File: config.mk
export PLATFORM = asap7
export DESIGN_NAME = input_conditioner
export DESIGN_NICKNAME = d
export VERILOG_FILES = /design/src/rtl/input_conditioner.sv
export SDC_FILE = /design/constraint.sdc
export NUM_CORES = 1
export LEC_CHECK = 0
export BUFFER_PORTS_ARGS = -buffer_cell BUFx2_ASAP7_75t_R
export CORE_UTILIZATION = 30
export CORNER = WC
export DETAILED_ROUTE_END_ITERATION = 6
export PLACE_DENSITY = 0.55
export SYNTH_ARGS = -nofsm -noshare
export SYNTH_HDL_FRONTEND = slang
export SYNTH_SLANG_ARGS = --single-unit
File: constraint.sdc
# times in ps, capacitances in fF
create_clock -name clock -period 660 [get_ports clock]
set_input_delay 132 -clock clock [delete_from_list [all_inputs] [get_ports clock]]
set_output_delay 132 -clock clock [all_outputs]
set_load 3 [all_outputs]
File: src/rtl/input_conditioner.sv
// Synchronise and debounce DE0 slide switches and push-buttons.
// Buttons are inverted on entry so all downstream logic is active-high.
module input_conditioner #(
  parameter int DEBOUNCE_CYCLES = 500000,
  parameter int CNT_W           = 19
) (
  input  logic       clock,
  input  logic       reset_n,
  input  logic [7:0] sw_raw,
  input  logic [2:0] button_raw,
  output logic [7:0] sw_stable,
  output logic       sw_changed,
  output logic [2:0] button_level,
  output logic [2:0] button_press,
  output logic [2:0] button_release
);

  localparam int N = 11;
  localparam logic [CNT_W-1:0] LAST =
    CNT_W'(DEBOUNCE_CYCLES - 1);

  typedef enum logic {
    STABLE,
    PENDING
  } state_e;

  state_e           state_q [N];
  state_e           state_d [N];
  logic [CNT_W-1:0] cnt_q   [N];
  logic [CNT_W-1:0] cnt_d   [N];

  logic [N-1:0] s1_q, s2_q;
  logic [N-1:0] lvl_q, lvl_d, upd;
  logic [2:0]   press_q, press_d;
  logic [2:0]   rel_q, rel_d;
  logic         chg_q, chg_d;

  always_ff @(posedge clock or negedge reset_n) begin
    if (!reset_n) begin
      s1_q    <= '0;
      s2_q    <= '0;
      lvl_q   <= '0;
      press_q <= '0;
      rel_q   <= '0;
      chg_q   <= 1'b0;
      for (int i = 0; i < N; i++) begin
        state_q[i] <= STABLE;
        cnt_q[i]   <= '0;
      end
    end else begin
      s1_q    <= {~button_raw, sw_raw};
      s2_q    <= s1_q;
      lvl_q   <= lvl_d;
      press_q <= press_d;
      rel_q   <= rel_d;
      chg_q   <= chg_d;
      for (int i = 0; i < N; i++) begin
        state_q[i] <= state_d[i];
        cnt_q[i]   <= cnt_d[i];
      end
    end
  end

  // Counter is 0 in STABLE, so hitting LAST there means DEBOUNCE_CYCLES==1.
  always_comb begin
    lvl_d = lvl_q;
    upd   = '0;
    for (int i = 0; i < N; i++) begin
      state_d[i] = state_q[i];
      cnt_d[i]   = cnt_q[i];
      unique case (state_q[i])
        STABLE: begin
          if (s2_q[i] != lvl_q[i]) begin
            if (cnt_q[i] == LAST) begin
              upd[i] = 1'b1;
            end else begin
              state_d[i] = PENDING;
              cnt_d[i]   = CNT_W'(1);
            end
          end
        end
        PENDING: begin
          if (s2_q[i] == lvl_q[i]) begin
            state_d[i] = STABLE;
            cnt_d[i]   = '0;
          end else if (cnt_q[i] == LAST) begin
            upd[i] = 1'b1;
          end else begin
            cnt_d[i] = cnt_q[i] + 1'b1;
          end
        end
        default: begin
          state_d[i] = STABLE;
          cnt_d[i]   = '0;
        end
      endcase
      if (upd[i]) begin
        lvl_d[i]   = s2_q[i];
        state_d[i] = STABLE;
        cnt_d[i]   = '0;
      end
    end
    chg_d   = |upd[7:0];
    press_d = upd[10:8] & s2_q[10:8];
    rel_d   = upd[10:8] & ~s2_q[10:8];
  end

  assign sw_stable      = lvl_q[7:0];
  assign sw_changed     = chg_q;
  assign button_level   = lvl_q[10:8];
  assign button_press   = press_q;
  assign button_release = rel_q;

endmodule

==> summary.md, run 1 <==
| Metric | Value |
|---|---|
| Outcome | `complete, no violations` |
| Number of buffers inserted for hold repair after clock tree synthesis | `0` |
| H-Tree Level Count | `1` |
| Antenna diodes | `0` |
| Required time at the worst-slack endpoint | `747 ps` |
| IO Port Bufs | `30` |
| Core area | `715.9 µm²` |
| Via-per-instance ratio | `between 7 and 8` |
| CP Data Arrival Time | `640 ps` |
| Total wire length | `roughly 3800 µm` |
| Setup-failing EPs final | `0` |
| Multi-input gate area in the final layout | `roughly 100 µm²` |
| Layout Nets | `1794` |
| Maximum clock rate | `1.810 GHz` |
| Seq. cell area | `98.56 µm²` |
| Placed cell count | `2010` |
| Number of pins exceeding their max-slew limit in the final report | `0` |
| Setup repair after global routing missed its margin | `no` |
| CP Capture Type | `flip-flop` |
| Dominant delay contributor by cell family on the critical path | `simple AND/OR/NAND/NOR gates` |
| Largest stage delay on the critical path | `122 ps` |
| Setup Total Neg Slack | `0 ps` |
| Post-CTS sizing | `0` |
| Cell type contributing the most total cell area after synthesis | `DFFASRHQNx1` |
| Flip-flop and latch count after synthesis | `260` |
| Number of instances in the synthesized netlist | `1566` |
| M2 Track Usage GR | `13.51%` |
| Endpoints failing hold | `0` |
| M3 track demand over resource | `11.23%` |
| Area contributors post-synth | `DFFASRHQNx1 46%, AO21x1 6.2%, INVx1 4.8%` |
| Antenna viol nets, final | `0` |
| Ordered cell list for the critical path | `OR5x1, OR4x1, OR4x1, OR5x1, AOI21x1` |
| Leakage power | `2.240 µW` |
| Core Rows | `99` |
| Fill cell total of the finished layout | `3314` |
| Minimum hold slack | `approximately 11 ps` |
| Area growth from synthesis to layout | `9.575%` |
| Setup skew after layout | `roughly 12 ps` |
| Global-route wire length before repair | `6362 µm` |
| Number of primary I/O pins | `31` |
| Count of clock tree sinks | `260` |
| Residual DRC count | `0` |
| Detailed router's first-iteration violation count | `416` |
| Maximum vdd ir drop | `1.902 mV` |
| Post-route clock period utilization | `83.70%` |
| Clock network latency to the later pin of the worst-skew pair | `about 120 ps` |
| Weighted congestion at the end of routability-driven global placement | `0.5551` |
| Setup Fix Bufs, Post-CTS | `0` |
| Max-cap check violation count | `0` |
| Die Area | `832.7 µm²` |
| Starting utilization of the core area | `between 30% and 40%` |
| Path category of the worst min-delay check | `input pin to flip-flop` |
| Total track usage | `5.440%` |
| Drt pass-1 iters | `4` |
| Proportion of layout cells with a drive suffix above 1 | `14.96%` |
| M4 Track Usage GR | `1.054%` |
| Prevailing post-synth register cell | `DFFASRHQNx1` |
| Library cells used by synthesis | `37` |
| Number of buffers added by the clock tree synthesis step | `17` |
| Mean instance size in the synthesized netlist | `between 0.1 and 0.15 µm²` |
| Vias in the first global route | `13480` |
| Total via count after detailed routing | `14700` |
| Least-Margin Pin Slew | `253.4 ps` |
| Most heavily used metal layer in global routing | `M2` |
| Critical path startpoint category | `flip-flop` |
| Maximum number of pins on one net before global-route repair | `86` |
| YS warnings | `1` |
| Mean routed wirelength per cell | `between 1.5 and 2 µm` |
| Overflow left after global routing | `0` |
| Height of the chip | `28.86 µm` |
| Top cell type's share of synthesized area | `45.55%` |
| Crit-path max FO | `8` |
| Shortest period the worst path allows | `552.4 ps` |
| X dimension of the die | `28.86 µm` |
| Slowest cell on crit path | `DFFASRHQNx1` |
| Reg-to-reg slack, setup | `108 ps` |
| Clock edge transition at the registers on the reported setup and hold paths | `23 ps` |
| Ys async rst share | `100.0%` |
| Worst Path Class, Setup | `flip-flop to flip-flop` |
| Cell chosen for the clock root | `BUFx8` |
| Count of buffering cells on the critical path with inverters included | `0` |
| TritonCTS clock tree | `built` |
| Share of synthesized area occupied by flip-flops and latches | `45.55%` |
| Worst slew slack as a fraction of its limit | `20.80%` |
| Maximum root-to-sink buffer count | `3` |
| Cell area after synthesis | `about 220 µm²` |
| Power density cells | `2457 nW/µm²` |
| Post-DP HPWL | `about 2600 µm` |
| Post-route non-filler standard cell count | `~2000` |
[Yosys cell counts, types with 48 or more instances]
cell type / n
NAND2x1: 67
AND2x2: 52
OR2x2: 48
OR4x1: 62
AO21x1: 153
INVx1: 237
OR3x1: 70
DFFASRHQNx1: 260
NOR2x1: 72
OR5x1: 59
AND4x1: 54
BUFx2: 93
AND3x1: 80
[cells by family (layout without fill, tap and decap cells)]
kind of cell    count (synthesis)  after routing  share of synthesized area [%]
compound gates                335            335                          17.07
other cells                     1            260                        0.02021
buf+inv                       336            302                          8.220
flops                         260            260                          45.55
xor+xnor                       35             35                          2.608
simple gates                  599            599                          26.53
[metrics by stage]
step	total power, µW	worst slack (ps)	util, %	area (µm²)
after detailed placement	300.4	109.2	32.19	230.4
after floorplan	289.4	133.9	-	227.7
final	582.6	107.6	33.12	237.1
after global routing	607.2	92.21	33.12	237.1
after CTS	591.4	109.0	33.12	237.1
after global placement	299.5	114.0	32.19	230.4
[flip-flops by register name (all words and copies together) (netlist names)]
name / flops
button_press: 3
button_release: 3
cnt_q: 209
lvl_q: 11
s1_q: 11
s2_q: 11
state_q: 11
sw_changed: 1
[cell usage in the layout (no fill, tap or decap), types with 37 or more instances in the layout]
| cell | count |
|---|---|
| AND2x2 | 52 |
| AND3x1 | 80 |
| AND4x1 | 54 |
| AO21x1 | 153 |
| BUFx2 | 37 |
| DFFASRHQNx1 | 260 |
| INVx1 | 237 |
| NAND2x1 | 67 |
| NOR2x1 | 72 |
| OR2x2 | 48 |
| OR3x1 | 70 |
| OR4x1 | 62 |
| OR5x1 | 59 |
| TIEHIx1 | 260 |
[routing by layer]
layer / share of wire, % / wire (µm)
M2: 43 / 1670
M3: 50 / 1905
M4: 5.5 / 213
M5: 1.4 / 54
M6: 0 / 0
M7: 0 / 0
[report_power, final]
group / leakage (µW) / switching (µW) / internal, µW
sequential: 0.500 / 10.3 / 226
combinational: 1.60 / 37.5 / 20.1
clock: 0.140 / 126 / 160
total: 2.24 / 174 / 406
[final timing paths]
| check | cells past startpoint | from | to |
|---|---|---|---|
| hold reg to reg | 1 | s1_q[5] | s2_q[5] |
| max in group asynchronous | 2 | reset_n | cnt_q[207] |
| setup reg to reg | 5 | cnt_q[76] | cnt_q[93] |
| min in group asynchronous | 1 | reset_n | cnt_q[167] |
| setup / recovery | 5 | cnt_q[76] | cnt_q[93] |
| hold / removal | 1 | sw_raw[6] | s1_q[6] |
[layout make-up]
| cell class | count | area share, % |
|---|---|---|
| multi-input cells | 969 | 42.17 |
| tie cells | 260 | 4.796 |
| inverters | 237 | 4.372 |
| clock buffers | 28 | 2.773 |
| clock inverters | 1 | 0.03690 |
| repair buffers | 36 | 1.230 |
| flip-flops and latches | 260 | 41.57 |
| well taps | 248 | 3.050 |
(Power assumes the default switching activity.)
==> inputs of run 2 (changes only) <==
--- a/config.mk
+++ b/config.mk
@@ -5,11 +5,12 @@
 export SDC_FILE = /design/constraint.sdc
 export NUM_CORES = 1
 export LEC_CHECK = 0
+export ABC_AREA = 1
 export BUFFER_PORTS_ARGS = -buffer_cell BUFx2_ASAP7_75t_R
 export CORE_UTILIZATION = 30
 export CORNER = WC
 export DETAILED_ROUTE_END_ITERATION = 6
-export PLACE_DENSITY = 0.55
+export PLACE_DENSITY = 0.57
 export SYNTH_ARGS = -nofsm -noshare
 export SYNTH_HDL_FRONTEND = slang
 export SYNTH_SLANG_ARGS = --single-unit
==> constraint.sdc (replaced) <==
# times in ps, capacitances in fF
create_clock -name clock -period 465 [get_ports clock]
set_input_delay 93 -clock clock [delete_from_list [all_inputs] [get_ports clock]]
set_output_delay 93 -clock clock [all_outputs]
set_load 3 [all_outputs]
==> run 2 against run 1 <==
Critical path type unchanged. Via count fell by 0.96%. Non-clock buffer count is 94 higher. Power rose by 47%.
==> summary.md, run 2 <==
| Metric | Value |
|---|---|
| Maximum root-to-sink buffer count | `3` |
| Setup skew after layout | `11.91 ps` |
| Total track usage | `about 5.2%` |
| Top cell type's share of synthesized area | `between 40% and 50%` |
| Flip-flop and latch count after synthesis | `260` |
| Global-route wire length before repair | `around 6600 µm` |
| Cell type contributing the most total cell area after synthesis | `DFFASRHQNx1` |
| Area growth from synthesis to layout | `13.16%` |
| Core area | `about 800 µm²` |
| H-Tree Level Count | `1` |
| Path category of the worst min-delay check | `input pin to asynchronous set/reset pin` |
| Setup repair after global routing missed its margin | `no` |
| Setup-failing EPs final | `0` |
| Commonest non-fill, non-tap cells in the layout | `260 x DFFASRHQNx1, 260 x TIEHIx1, 224 x INVx1` |
| Reg-to-reg startpoint | `cnt_q[99]` |
| Maximum vdd ir drop | `1.889 mV` |
| FF-to-FF End | `cnt_q[113]` |
| Clock edge transition at the registers on the reported setup and hold paths | `21 ps` |
| Share of synthesized area occupied by flip-flops and latches | `40.78%` |
| Placed cell count | `between 2000 and 2500` |
| Post-route non-filler standard cell count | `2309` |
| Library cells used by synthesis | `31` |
| Fill cell total of the finished layout | `~3700` |
| Weighted congestion at the end of routability-driven global placement | `around 0.55` |
| Cell area after synthesis | `241.7 µm²` |
| Drt pass-1 iters | `4` |
| Vias in the first global route | `13970` |
| Core Rows | `~100` |
| Setup Total Neg Slack | `0 ps` |
| Overflow left after global routing | `0` |
| Cell chosen for the clock root | `BUFx8` |
| Largest register FFs | `about 210` |
| Detailed-routed wire length on M4 | `188 µm` |
| CP Data Arrival Time | `between 500 and 600 ps` |
| Outcome | `complete, no violations` |
| CP Capture Type | `flip-flop` |
| Starting utilization of the core area | `approximately 30%` |
| Detailed router's first-iteration violation count | `273` |
| Clock network latency to the later pin of the worst-skew pair | `125 ps` |
| Post-DP HPWL | `roughly 2900 µm` |
| Number of pins exceeding their max-slew limit in the final report | `0` |
| Reg-to-reg slack, setup | `23 ps` |
| WL M2 | `1697 µm` |
| Via-per-instance ratio | `6.305` |
| Maximum clock rate | `2.264 GHz` |
| Crit-path max FO | `10` |
| Number of instances in the synthesized netlist | `1666` |
| Max-cap check violation count | `0` |
| Number of buffers added by the clock tree synthesis step | `18` |
| Least-Margin Pin Slew | `201.1 ps` |
| Die Area | `923.1 µm²` |
| YS warnings | `1` |
| Capture point of the worst path | `cnt_q[113]` |
| Most used standard cells in the synthesized netlist | `260 x DFFASRHQNx1, 224 x INVx1, 213 x NAND2x1` |
| Required time at the worst-slack endpoint | `573 ps` |
| Worst Path Class, Setup | `flip-flop to flip-flop` |
| Layout Nets | `2050` |
| Total wire length | `3883 µm` |
| Post-route clock period utilization | `94.97%` |
| Worst slew slack as a fraction of its limit | `between 30% and 40%` |
| Antenna diodes | `0` |
| Leakage power | `2.756 µW` |
| Most used standard cell by instance count after synthesis | `DFFASRHQNx1` |
| Total via count after detailed routing | `14560` |
| Endpoints failing hold | `0` |
| Residual DRC count | `0` |
| Register with the most flip-flops | `cnt_q` |
| Depth of the worst register-to-register path | `7` |
| Count of clock tree sinks | `260` |
| Proportion of layout cells with a drive suffix above 1 | `22.31%` |
| Setup Fix Bufs, Post-CTS | `0` |
| X dimension of the die | `30.38 µm` |
| Mean routed wirelength per cell | `1.682 µm` |
| Prevailing post-synth register cell | `DFFASRHQNx1` |
| M3 wire length | `1927 µm` |
| Maximum number of pins on one net before global-route repair | `65` |
| Antenna viol nets, final | `0` |
| Number of primary I/O pins | `31` |
| IO Port Bufs | `30` |
| Power density cells | `around 3100 nW/µm²` |
| Mean instance size in the synthesized netlist | `0.1451 µm²` |
| Worst setup path start | `cnt_q[99]` |
| Critical path startpoint category | `flip-flop` |
| TritonCTS clock tree | `built` |
| Ys async rst share | `100.0%` |
| Height of the chip | `30.38 µm` |
| Area contributors post-synth | `DFFASRHQNx1 41%, XOR2x2 8.8%, NAND2x1 7.7%` |
| Shortest period the worst path allows | `~440 ps` |
[run 2: cell types whose count changed after synthesis, moves of 40 or more]
cell     before  now
NAND2x1      67  213
NOR2x1       72  207
XOR2x2       12  133
AO21x1      153   44
OAI22x1       4   85
BUFx2        93   17
OR5x1        59    0
OR4x1        62    6
OR3x1        70   19
AND4x1       54   10
OR2x2        48    8
[run 2: area by class of cell]
type	count	area [µm²]	share of cell area, %
Clock buffer	27	6.707	2.452
Inverter	237	10.63	3.886
Sequential cell	260	98.56	36.04
Tie cell	260	11.37	4.158
Clock inverter	4	0.3353	0.1226
Timing Repair Buffer	130	10.18	3.721
Tap cell	261	7.611	2.783
Multi-Input combinational cell	1130	128.1	46.84
[run 2: timing repair]
action	4_1_cts	5_1_grt
hold endpoints to repair	69	0
hold buffers	23	0
resized for setup	0	1
setup endpoints to repair	0	13
[run 2: how the worst min path moves through the flow]
stage	endpoint	depth (start not counted)
5_1_grt	cnt_q[26]	2
4_1_cts	cnt_q[26]	2
2_1_floorplan	button_press[0]	0
3_5_place_dp	s2_q[1]	1
6_report	cnt_q[26]	2
3_3_place_gp	s2_q[9]	1
[run 2: layer usage]
layer	global-route usage (%)	share of wire (%)
M3	10.51	50
M6	0	0
M5	0.9421	1.8
M4	0.8657	4.8
M2	12.83	44
M7	0	0
[run 2: where the power goes]
| group | internal, µW | leakage [µW] | switching (µW) |
|---|---|---|---|
| Combinational | 32.5 | 2.11 | 65.2 |
| Clock | 236 | 0.147 | 186 |
| Sequential | 320 | 0.500 | 11.1 |
[run 2: kinds of logic (layout without fill, tap and decap cells)]
kind of cell              after synthesis  in the layout  synth area share [%]
buffers and inverters                 275            398                 6.195
and+or+nand+nor                       699            699                 28.59
other                                   1            260               0.01810
AOI/OAI and AO/OA                     260            260                 13.07
xor gates and xnor gates              171            171                 11.35
DFF                                   260            260                 40.78
[run 2: worst max-delay path: stages (launching register included)]
cell and delay [ps]:
DFFASRHQNx1 116, INVx1 39, NAND2x1 21, NOR2x1 24, AND2x2 36, AOI21x1 24, AOI21x1 99, NOR3x1 63
[run 2: per-stage QoR]
| step | worst slack [ps] | power [µW] | hold WS, ps | area (µm²) | utilization [%] |
|---|---|---|---|---|---|
| after floorplan | 23.85 | 413.9 | 64.75 | 253.0 | - |
| after global placement | 31.49 | 435.6 | 67.91 | 264.8 | 33.26 |
| after detailed placement | 25.29 | 436.6 | 68.16 | 264.8 | 33.26 |
| after CTS | 14.94 | 868.9 | 5.787 | 273.5 | 34.36 |
| after global routing | 0.06289 | 890.9 | 4.040 | 273.5 | 34.36 |
| final | 23.37 | 854.5 | 7.284 | 273.5 | 34.36 |
==> inputs of run 3 (changes only) <==
--- a/config.mk
+++ b/config.mk
@@ -7,10 +7,10 @@
 export LEC_CHECK = 0
 export ABC_AREA = 1
 export BUFFER_PORTS_ARGS = -buffer_cell BUFx2_ASAP7_75t_R
-export CORE_UTILIZATION = 30
+export CORE_UTILIZATION = 57
 export CORNER = WC
 export DETAILED_ROUTE_END_ITERATION = 6
-export PLACE_DENSITY = 0.57
+export PLACE_DENSITY = 0.88
 export SYNTH_ARGS = -nofsm -noshare
 export SYNTH_HDL_FRONTEND = slang
 export SYNTH_SLANG_ARGS = --single-unit
==> run 3 against run 2 <==
Final cell count is 3.1% lower. Power is 1.8% higher. Combinational power hardly changed. Largest cell class unchanged.
==> summary.md, run 3 (synthesis results as in run 2) <==
| Metric | Value |
|---|---|
| Shortest period the worst path allows | `443.1 ps` |
| Area growth from synthesis to layout | `12.71%` |
| Post-DP HPWL | `approximately 2800 µm` |
| Overflow left after global routing | `0` |
| Setup Fix Bufs, Post-CTS | `0` |
| Starting utilization of the core area | `58.16%` |
| Number of primary I/O pins | `31` |
| Sequential fraction of design power | `38.2%` |
| Leakage power | `2.773 µW` |
| Proportion of layout cells with a drive suffix above 1 | `a little under a quarter` |
| Combinational cell fraction of total power | `11.6%` |
| Critical path startpoint category | `flip-flop` |
| Seq. cell area | `98.56 µm²` |
| H-Tree Level Count | `2` |
| Residual DRC count | `0` |
| Outcome | `complete, no violations` |
| Count of clock tree sinks | `260` |
| Layout Nets | `around 2100` |
| Least-Margin Pin Slew | `~270 ps` |
| Sw power | `257.9 µW` |
| CP Data Arrival Time | `567 ps` |
| Detailed router's first-iteration violation count | `293` |
| Cell chosen for the clock root | `BUFx4` |
| Global-route wire length before repair | `roughly 6500 µm` |
| Clock network latency to the later pin of the worst-skew pair | `142 ps` |
| Clock network fraction of design power | `around 50%` |
| Maximum root-to-sink buffer count | `3` |
| Number of buffers added by the clock tree synthesis step | `35` |
| Worst Path Class, Setup | `flip-flop to flip-flop` |
| Setup repair after global routing missed its margin | `no` |
| Share of total power consumed by net switching | `29.66%` |
| Maximum clock rate | `2.257 GHz` |
| Maximum number of pins on one net before global-route repair | `52` |
| Core area | `415.5 µm²` |
| Weighted congestion at the end of routability-driven global placement | `0.5623` |
| Antenna diodes | `0` |
| Worst slew slack as a fraction of its limit | `16.14%` |
| Setup skew after layout | `9.685 ps` |
| Crit-path max FO | `10` |
| Maximum vdd ir drop | `~2.3 mV` |
| CP Capture Type | `flip-flop` |
| Core Rows | `75` |
| Setup Total Neg Slack | `0 ps` |
| Largest stage delay on the critical path | `115 ps` |
| Max-cap check violation count | `0` |
| Die Area | `510.4 µm²` |
| Fill cell total of the finished layout | `between 1500 and 2000` |
| IO Port Bufs | `30` |
| Commonest non-fill, non-tap cells in the layout | `260 x DFFASRHQNx1, 260 x TIEHIx1, 223 x INVx1` |
| Number of pins exceeding their max-slew limit in the final report | `0` |
| Vias in the first global route | `14500` |
| Power density cells | `3193 nW/µm²` |
| TritonCTS clock tree | `built` |
| Internal cell power | `approximately 600 µW` |
| Total track usage | `9.242%` |
| Mean routed wirelength per cell | `1.689 µm` |
| Detailed-routed wire length on M4 | `297 µm` |
| Slowest cell on crit path | `DFFASRHQNx1` |
| Final Cell Area | `~270 µm²` |
| Total wire length | `3780 µm` |
| WL M2 | `1352 µm` |
| X dimension of the die | `22.59 µm` |
| M3 wire length | `2048 µm` |
| Post-route clock period utilization | `a little over nine tenths` |
| Via-per-instance ratio | `6.736` |
| Total via count after detailed routing | `about 15000` |
| Drt pass-1 iters | `4` |
| Required time at the worst-slack endpoint | `slightly below 600 ps` |
| Height of the chip | `22.59 µm` |
| Placement-stage cell area | `261.5 µm²` |
| Antenna viol nets, final | `0` |
| Register with the most flip-flops | `cnt_q` |
| Minimum hold slack | `around 13 ps` |
| Worst path most repeated cell | `AOI21x1` |
| Multi-input gate area in the final layout | `128.1 µm²` |
| Ordered cell list for the critical path | `INVx1, NAND2x1, NOR2x1, AND2x2, AOI21x1, AOI21x1, NOR3x1` |
| Clock edge transition at the registers on the reported setup and hold paths | `between 20 and 25 ps` |
| Largest register FFs | `209` |
| Setup-failing EPs final | `0` |
| Endpoints failing hold | `0` |
| Path category of the worst min-delay check | `input pin to asynchronous set/reset pin` |
run 3: timing repair:
| action | 4_1_cts | 5_1_grt |
|---|---|---|
| hold endpoints to repair | 70 | 0 |
| setup endpoints to repair | 0 | 24 |
| hold buffers | 36 | 0 |
| gates resized for setup | 0 | 2 |
run 3: power by group through the flow:
stage / sequential [µW] / clock [µW] / combinational [µW]
after CTS: 332 / 443 / 101
after floorplan: 339 / 0 / 74.8
after global routing: 333 / 463 / 107
final: 332 / 437 / 101
after global placement: 338 / 0 / 94.8
after detailed placement: 339 / 0 / 96.2
run 3: layout make-up:
type / instances / share of cell area, %
tap: 150 / 1.606
inverter: 237 / 3.907
tie: 260 / 4.175
clock buffer: 55 / 2.997
multi-input combinational: 1130 / 47.03
clock inverter: 1 / 0.04282
sequential: 260 / 36.18
timing repair buffer: 145 / 4.062
run 3: worst paths after layout:
| path | start | endpoint | slack (ps) | cells after the start |
|---|---|---|---|---|
| worst max-delay path | cnt_q[99] | cnt_q[111] | 22 | 7 |
| worst min-delay path | reset_n | cnt_q[138] | 13 | 3 |
| worst max register to register | cnt_q[99] | cnt_q[111] | 22 | 7 |
| worst min register to register | s1_q[8] | s2_q[8] | 64 | 1 |
| max in group asynchronous | reset_n | lvl_q[3] | 307 | 4 |
| min in group clock | sw_raw[7] | s1_q[7] | 29 | 4 |
run 3: per-layer routing:
metal / vias up / GRT usage, % / share of wire, %
M6: 0 / 0 / 0
M2: 8494 / 20.74 / 36
M7: - / 0 / 0
M3: 670 / 20.51 / 54
M1: 5836 / - / -
M5: 0 / 1.976 / 2.1
M4: 75 / 1.652 / 7.9
run 3: through the flow:
| stage | worst slack (ps) | util, % | cells | power [µW] |
|---|---|---|---|---|
| final | 21.93 | 65.56 | 2238 | 869.7 |
| after global routing | 2.099 | 65.56 | 2238 | 903.1 |
| after CTS | 14.68 | 65.55 | 2238 | 875.8 |
| after detailed placement | 16.68 | 62.93 | 2146 | 435.2 |
| after global placement | 26.95 | 62.93 | 2146 | 433.3 |
| after floorplan | 23.85 | - | 1925 | 413.9 |
run 3: worst max-delay path, delay by kind of cell (launching register included):
kind	cells	cell delay, ps
buffers and inverters	1	41
AO/OA/AOI/OAI	2	123
AND/OR/NAND/NOR	4	145
flip-flops	1	115
